### src/rtl/fetch_pkg.sv
// Shared types and constants for the decoupled instruction fetch front end.
package fetch_pkg;

  localparam int unsigned INSTR_BYTES  = 4;
  localparam int unsigned FETCH_ADDR_W = 32;
  localparam int unsigned FETCH_DATA_W = 32;

  localparam logic [FETCH_ADDR_W-1:0] RESET_PC_DEFAULT = 32'h0000_0000;

  typedef struct packed {
    logic [FETCH_ADDR_W-1:0] pc;
    logic [FETCH_DATA_W-1:0] instr;
  } fetch_entry_t;

  // Counter width able to hold 0..depth inclusive.
  function automatic int unsigned count_width(input int unsigned depth);
    return $clog2(depth) + 1;
  endfunction

endpackage

### src/rtl/fetch_fifo.sv
// Prefetch queue of PC-tagged instructions; flush beats push/pop, no bypass.
module fetch_fifo
  import fetch_pkg::*;
#(
  parameter int unsigned DEPTH = 4,
  localparam int unsigned CW = count_width(DEPTH),
  localparam int unsigned PW = $clog2(DEPTH)
) (
  input  logic         clk,
  input  logic         rst,
  input  logic         flush,
  input  logic         push,
  input  fetch_entry_t wdata,
  input  logic         pop,
  output fetch_entry_t rdata,
  output logic [CW-1:0] count
);

  fetch_entry_t  mem [DEPTH];
  logic [PW-1:0] wptr;
  logic [PW-1:0] rptr;
  logic [CW-1:0] cnt;
  logic          do_push;
  logic          do_pop;

  assign do_pop  = pop && (cnt != '0);
  assign do_push = push && ((cnt != CW'(DEPTH)) || do_pop);

  always_ff @(posedge clk) begin
    if (rst || flush) begin
      wptr <= '0;
      rptr <= '0;
      cnt  <= '0;
    end else begin
      if (do_push) wptr <= wptr + PW'(1);
      if (do_pop)  rptr <= rptr + PW'(1);
      cnt <= cnt + CW'(do_push) - CW'(do_pop);
    end
  end

  // Storage is not reset; only entries below count are ever observed.
  always_ff @(posedge clk) begin
    if (do_push && !flush && !rst) mem[wptr] <= wdata;
  end

  assign rdata = mem[rptr];
  assign count = cnt;

endmodule

### src/rtl/fetch_unit.sv
// Decoupled instruction fetch: credit-limited imem requests, prefetch queue, redirect flush.
// Optional performance counters are built when FETCH_PERF_EN is defined.
module fetch_unit
  import fetch_pkg::*;
#(
  parameter int unsigned DATA_WIDTH = FETCH_DATA_W,
  parameter int unsigned ADDR_WIDTH = FETCH_ADDR_W,
  parameter int unsigned FIFO_DEPTH = 4,
  parameter logic [ADDR_WIDTH-1:0] RESET_PC = ADDR_WIDTH'(RESET_PC_DEFAULT)
) (
  input  logic                  clk,
  input  logic                  rst,
  input  logic                  redirect_i,
  input  logic [ADDR_WIDTH-1:0] redirect_pc_i,
  output logic                  imem_req_o,
  output logic [ADDR_WIDTH-1:0] imem_addr_o,
  input  logic                  imem_gnt_i,
  input  logic                  imem_rvalid_i,
  input  logic [DATA_WIDTH-1:0] imem_rdata_i,
  output logic                  instr_valid_o,
  output logic [DATA_WIDTH-1:0] instr_o,
  output logic [ADDR_WIDTH-1:0] instr_pc_o,
  input  logic                  instr_ready_i,
  output logic [31:0]           perf_fetched_o,
  output logic [31:0]           perf_flushed_o
);

  localparam int unsigned CW = count_width(FIFO_DEPTH);

  logic [ADDR_WIDTH-1:0] fetch_pc;
  logic [ADDR_WIDTH-1:0] resp_pc;
  logic [ADDR_WIDTH-1:0] redirect_target;
  logic [CW-1:0]         inflight;
  logic [CW-1:0]         drop_cnt;
  logic [CW-1:0]         live;
  logic [CW-1:0]         q_count;
  logic [CW:0]           occupancy;
  logic                  req;
  logic                  fire;
  logic                  resp;
  logic                  drop;
  logic                  push;
  logic                  pop;
  fetch_entry_t          push_entry;
  fetch_entry_t          head;
  logic                  unused_pc_lsbs;

  assign redirect_target = {redirect_pc_i[ADDR_WIDTH-1:2], 2'b00};
  assign unused_pc_lsbs  = ^redirect_pc_i[1:0];

  // Queue slots already spoken for: entries held plus responses still owed to us.
  assign live      = inflight - drop_cnt;
  assign occupancy = {1'b0, q_count} + {1'b0, live};

  assign req  = !rst && !redirect_i
             && (occupancy < (CW+1)'(FIFO_DEPTH))
             && (inflight < CW'(FIFO_DEPTH));
  assign fire = req && imem_gnt_i;
  // Responses with nothing outstanding belong to requests issued before reset.
  assign resp = imem_rvalid_i && (inflight != '0);
  assign drop = resp && (drop_cnt != '0);
  assign push = resp && !drop && !redirect_i;
  assign pop  = instr_valid_o && instr_ready_i && !redirect_i;

  always_comb begin
    push_entry       = '0;
    push_entry.pc    = FETCH_ADDR_W'(resp_pc);
    push_entry.instr = FETCH_DATA_W'(imem_rdata_i);
  end

  always_ff @(posedge clk) begin
    if (rst) begin
      fetch_pc <= RESET_PC;
      resp_pc  <= RESET_PC;
      inflight <= '0;
      drop_cnt <= '0;
    end else begin
      inflight <= inflight + CW'(fire) - CW'(resp);
      if (redirect_i) begin
        fetch_pc <= redirect_target;
        resp_pc  <= redirect_target;
        drop_cnt <= inflight - CW'(resp);
      end else begin
        if (fire) fetch_pc <= fetch_pc + ADDR_WIDTH'(INSTR_BYTES);
        if (drop) drop_cnt <= drop_cnt - CW'(1);
        if (push) resp_pc  <= resp_pc + ADDR_WIDTH'(INSTR_BYTES);
      end
    end
  end

  fetch_fifo #(
    .DEPTH (FIFO_DEPTH)
  ) u_fifo (
    .clk   (clk),
    .rst   (rst),
    .flush (redirect_i),
    .push  (push),
    .wdata (push_entry),
    .pop   (pop),
    .rdata (head),
    .count (q_count)
  );

  assign imem_req_o    = req;
  assign imem_addr_o   = fetch_pc;
  assign instr_valid_o = (q_count != '0);
  assign instr_o       = DATA_WIDTH'(head.instr);
  assign instr_pc_o    = ADDR_WIDTH'(head.pc);

`ifdef FETCH_PERF_EN
  logic [31:0] perf_fetched_q;
  logic [31:0] perf_flushed_q;
  logic [32:0] flushed_sum;

  assign flushed_sum = {1'b0, perf_flushed_q} + 33'(occupancy);

  // Saturating counters: deliveries and work discarded by redirects.
  always_ff @(posedge clk) begin
    if (rst) begin
      perf_fetched_q <= '0;
      perf_flushed_q <= '0;
    end else begin
      if (pop && (perf_fetched_q != '1)) perf_fetched_q <= perf_fetched_q + 32'd1;
      if (redirect_i) perf_flushed_q <= flushed_sum[32] ? '1 : flushed_sum[31:0];
    end
  end

  assign perf_fetched_o = perf_fetched_q;
  assign perf_flushed_o = perf_flushed_q;
`else
  assign perf_fetched_o = 32'd0;
  assign perf_flushed_o = 32'd0;
`endif

endmodule

### config.mk
export PLATFORM = ihp-sg13g2
export DESIGN_NAME = fetch_unit
export DESIGN_NICKNAME = d
export VERILOG_FILES = /design/src/rtl/fetch_pkg.sv /design/src/rtl/fetch_fifo.sv /design/src/rtl/fetch_unit.sv
export SDC_FILE = /design/constraint.sdc
export NUM_CORES = 1
export LEC_CHECK = 0
export BUFFER_PORTS_ARGS = -buffer_cell sg13g2_buf_2
export CAP_MARGIN = 15
export CELL_PAD_IN_SITES_DETAIL_PLACEMENT = 0
export CELL_PAD_IN_SITES_GLOBAL_PLACEMENT = 1
export CORE_MARGIN = 17
export CORE_UTILIZATION = 45
export CTS_BUF_LIST = sg13g2_buf_4
export CTS_CLUSTER_DIAMETER = 200
export CTS_CLUSTER_SIZE = 8
export DETAILED_ROUTE_END_ITERATION = 8
export GPL_TIMING_DRIVEN = 0
export PLACE_DENSITY_LB_ADDON = 0.1
export SYNTH_ARGS = -nofsm -noshare
export SYNTH_HDL_FRONTEND = slang
export SYNTH_SLANG_ARGS = --single-unit
### constraint.sdc
create_clock -name clk -period 3.7 [get_ports clk]
set_input_delay 0.74 -clock clk [delete_from_list [all_inputs] [get_ports clk]]
set_output_delay 0.74 -clock clk [all_outputs]
set_load 0.01 [all_outputs]
==> summary.md <==
| Metric | Value |
|---|---|
| HP Start | `u_fifo.mem[3][30]` |
| Vias post-DR | `roughly 11k` |
| Largest net degree at the start of global routing | `9` |
| Critical Path RT | `2.96 ns` |
| Layout cell share with drive strength beyond 1 | `15.3%` |
| Crit Path Max Fanout | `8` |
| Vias in the first global route | `~12k` |
| CTS clk-pin slew, worst paths | `0.05 ns` |
| TritonCTS clock tree | `built` |
| Hold Path Class | `flip-flop to flip-flop` |
| Post-Route Setup TNS | `0 ns` |
| Fmax | `364 MHz` |
| Routed Antenna Nets | `0` |
| Crit share post-route | `between 70% and 80%` |
| Leakage | `2030 nW` |
| Data arrival time of the worst path | `2.01 ns` |
| Finish-stage setup viols | `0` |
| Diodes inserted | `0` |
| Post-CTS sizing | `0` |
| Pins over their fanout limit | `0` |
| Initial DRT Pass Iterations | `4` |
| Worst vdd ir | `3.47 mV` |
| PwrDens | `around 220 nW/µm²` |
| I/O Pins | `232` |
| RSZ-0062 raised after global routing | `false` |
| Distinct cells, synth | `38` |
| Synth warnings | `1` |
| Final Routed Wirelength | `roughly 60 mm` |
| Mapped Area | `29500 µm²` |
| Dpl cells | `1929` |
| Core area | `between 60000 and 70000 µm²` |
| TritonCTS Buffers | `50` |
| Effective utilization at floorplan | `between 40 and 50%` |
| H-tree Lvls | `3` |
| Min cycle time layout | `2.75 ns` |
| Sequential share of the synthesized area | `53.7%` |
| Largest cells by area after synthesis | `dfrbpq_1, mux2_1, mux4_1, buf_1, a21oi_1` |
| Vias per cell | `approximately 5.5` |
| Fillers | `3455` |
| CTS max path bufs | `3` |
| Antenna violations before repair | `0` |
| Worst relative slew slack | `approximately four fifths` |
| Final Util | `54.2%` |
| Pre-CTS setup slack | `around 0.95 ns` |
| CP Capture Type | `primary output` |
| Most frequent cells in the layout | `dfrbpq_1, tiehi, mux2_1` |
| Yosys top cell by area | `dfrbpq_1` |
| Max Cap Viol | `0` |
| Nets | `2051` |
| RD Place Congestion | `0.516` |
| Pwr Total | `between 7 and 8 mW` |
| Gr ovfl total | `0` |
| Status | `completed` |
| Final Hold Vio Count | `0` |
| CTS Hold Bufs | `0` |
| Total track usage | `between 8 and 9%` |
| Final Skew | `0.0339 ns` |
| Post-CTS setup buffers | `0` |
| Port Buf Inserts | `approximately 160` |
| Clk sinks | `323` |
| Final Non-Filler Cells | `1987` |
| Dpl hpwl | `between 40 and 50 mm` |
| Gate Count Post-Synth | `approximately 1.3k` |
| WL/cell | `~30 µm` |
| Top cell type's share of synthesized area | `about 54%` |
| Std-Cell Rows | `67` |
| R2R depth | `14` |
| Average size of a mapped cell | `22.5 µm²` |
| Hold Path Depth | `1` |
| Predominant post-synthesis flop cell | `dfrbpq_1` |
| Root Buffer | `buf_4` |
| Synthesis-stage register bit count | `approximately 320` |
| First-pass GRT wire length | `87.4 mm` |
| Worst-Margin Slew | `0.452 ns` |
| Area growth syn-to-layout | `19.0%` |
| Die Wd | `290 µm` |
| Clock latency on the worst-skew pair | `0.43 ns` |
| Area of the die | `84000 µm²` |
| Residual DRC | `0` |
| Type of the worst setup path | `primary input to primary output` |
| Final Worst Setup Slack | `0.952 ns` |
| Max Slew Vio Count | `0` |
| # Taps | `0` |
| Startpoint Class | `primary input` |
| Crit path from | `rst` |
| Reg2Reg Launch Point | `inflight[1]` |
| Iter 0 DRT Violations | `448` |
| Vert. Die Dim | `290 µm` |
-- layout make-up --
class / count / area [µm²] / area share [%]
multi-input cells: 772 / 11600 / 33.1
flip-flops and latches: 323 / 15800 / 45.1
clock inverters: 1 / 10.9 / 0.0310
repair buffers: 229 / 1950 / 5.55
clock buffers: 57 / 827 / 2.36
inverters: 20 / 111 / 0.316
tie cells: 391 / 2840 / 8.09
plain buffers: 194 / 1920 / 5.48
-- flip-flops by register name (all words and copies together) (netlist names), named ones only --
register      flops
inflight          3
u_fifo.wptr       2
u_fifo.rptr       2
imem_addr_o      30
u_fifo.mem      248
drop_cnt          3
u_fifo.count      3
resp_pc          30
-- synth_stat cells (4+ instances only) --
library cell  count
and3_1           11
and2_1           21
a221oi_1          5
buf_4            40
nand2b_1          9
inv_1            19
o21ai_1          30
dfrbpq_1        323
buf_1           118
mux2_1          267
xnor2_1          24
a21o_1            4
nand4_1          29
nor2_1           42
xor2_1           14
nor4_1           14
nor3_1           15
nand2_1          61
or2_1             7
buf_2            25
nor2b_1          16
a21oi_1          65
a22oi_1          17
nand3_1          30
buf_8            11
and4_1            9
nor4_2            4
mux4_1           62
-- per-layer routing --
layer	routed length, µm	vias to the layer above	track usage, %	share of wire, %
Metal4	1060	0	0.0662	1.8
Metal1	-	5888	-	-
Metal2	31900	4948	22.2	54
Metal3	26000	152	14.5	44
Metal5	0	-	0	0
-- worst max-delay path, cell delays in order --
cell and delay (ns):
buf_2 0.11, or2_1 0.12, buf_4 0.08, buf_1 0.15, or3_1 0.16, a21o_1 0.12
buf_4 0.08, buf_1 0.15, nor3_1 0.15, buf_2 0.13
-- report_power, final --
group | internal, mW | switching (mW)
combinational | 0.643 | 0.501
clock | 0.570 | 0.816
sequential | 5.14 | 0.103
-- through the flow --
| stage | hold slack, ns | area (µm²) |
|---|---|---|
| finish | 0.322 | 35100 |
| CTS | 0.324 | 35100 |
| floorplan | 0.291 | 32300 |
| global route | 0.333 | 35100 |
| global placement | 0.308 | 33700 |
| detailed placement | 0.309 | 34200 |
-- path summary, 6_finish.rpt --
check / end / slack [ns]
setup reg to reg: resp_pc[16] / 1.46
hold reg to reg: u_fifo.mem[3][30] / 0.32
setup / recovery: imem_req_o / 0.95
hold / removal: u_fifo.mem[3][30] / 0.32
-- cell families (layout without fill, tap and decap cells) --
family,after synthesis,count (layout),synth area share (%)
compound gates,121,121,3.97
xor+xnor,38,38,1.87
buf+inv,214,501,6.90
flops,323,323,53.7
mux,329,329,24.5
other cells,2,391,0.0493
simple gates,284,284,9.06
(Power assumes the default switching activity.)
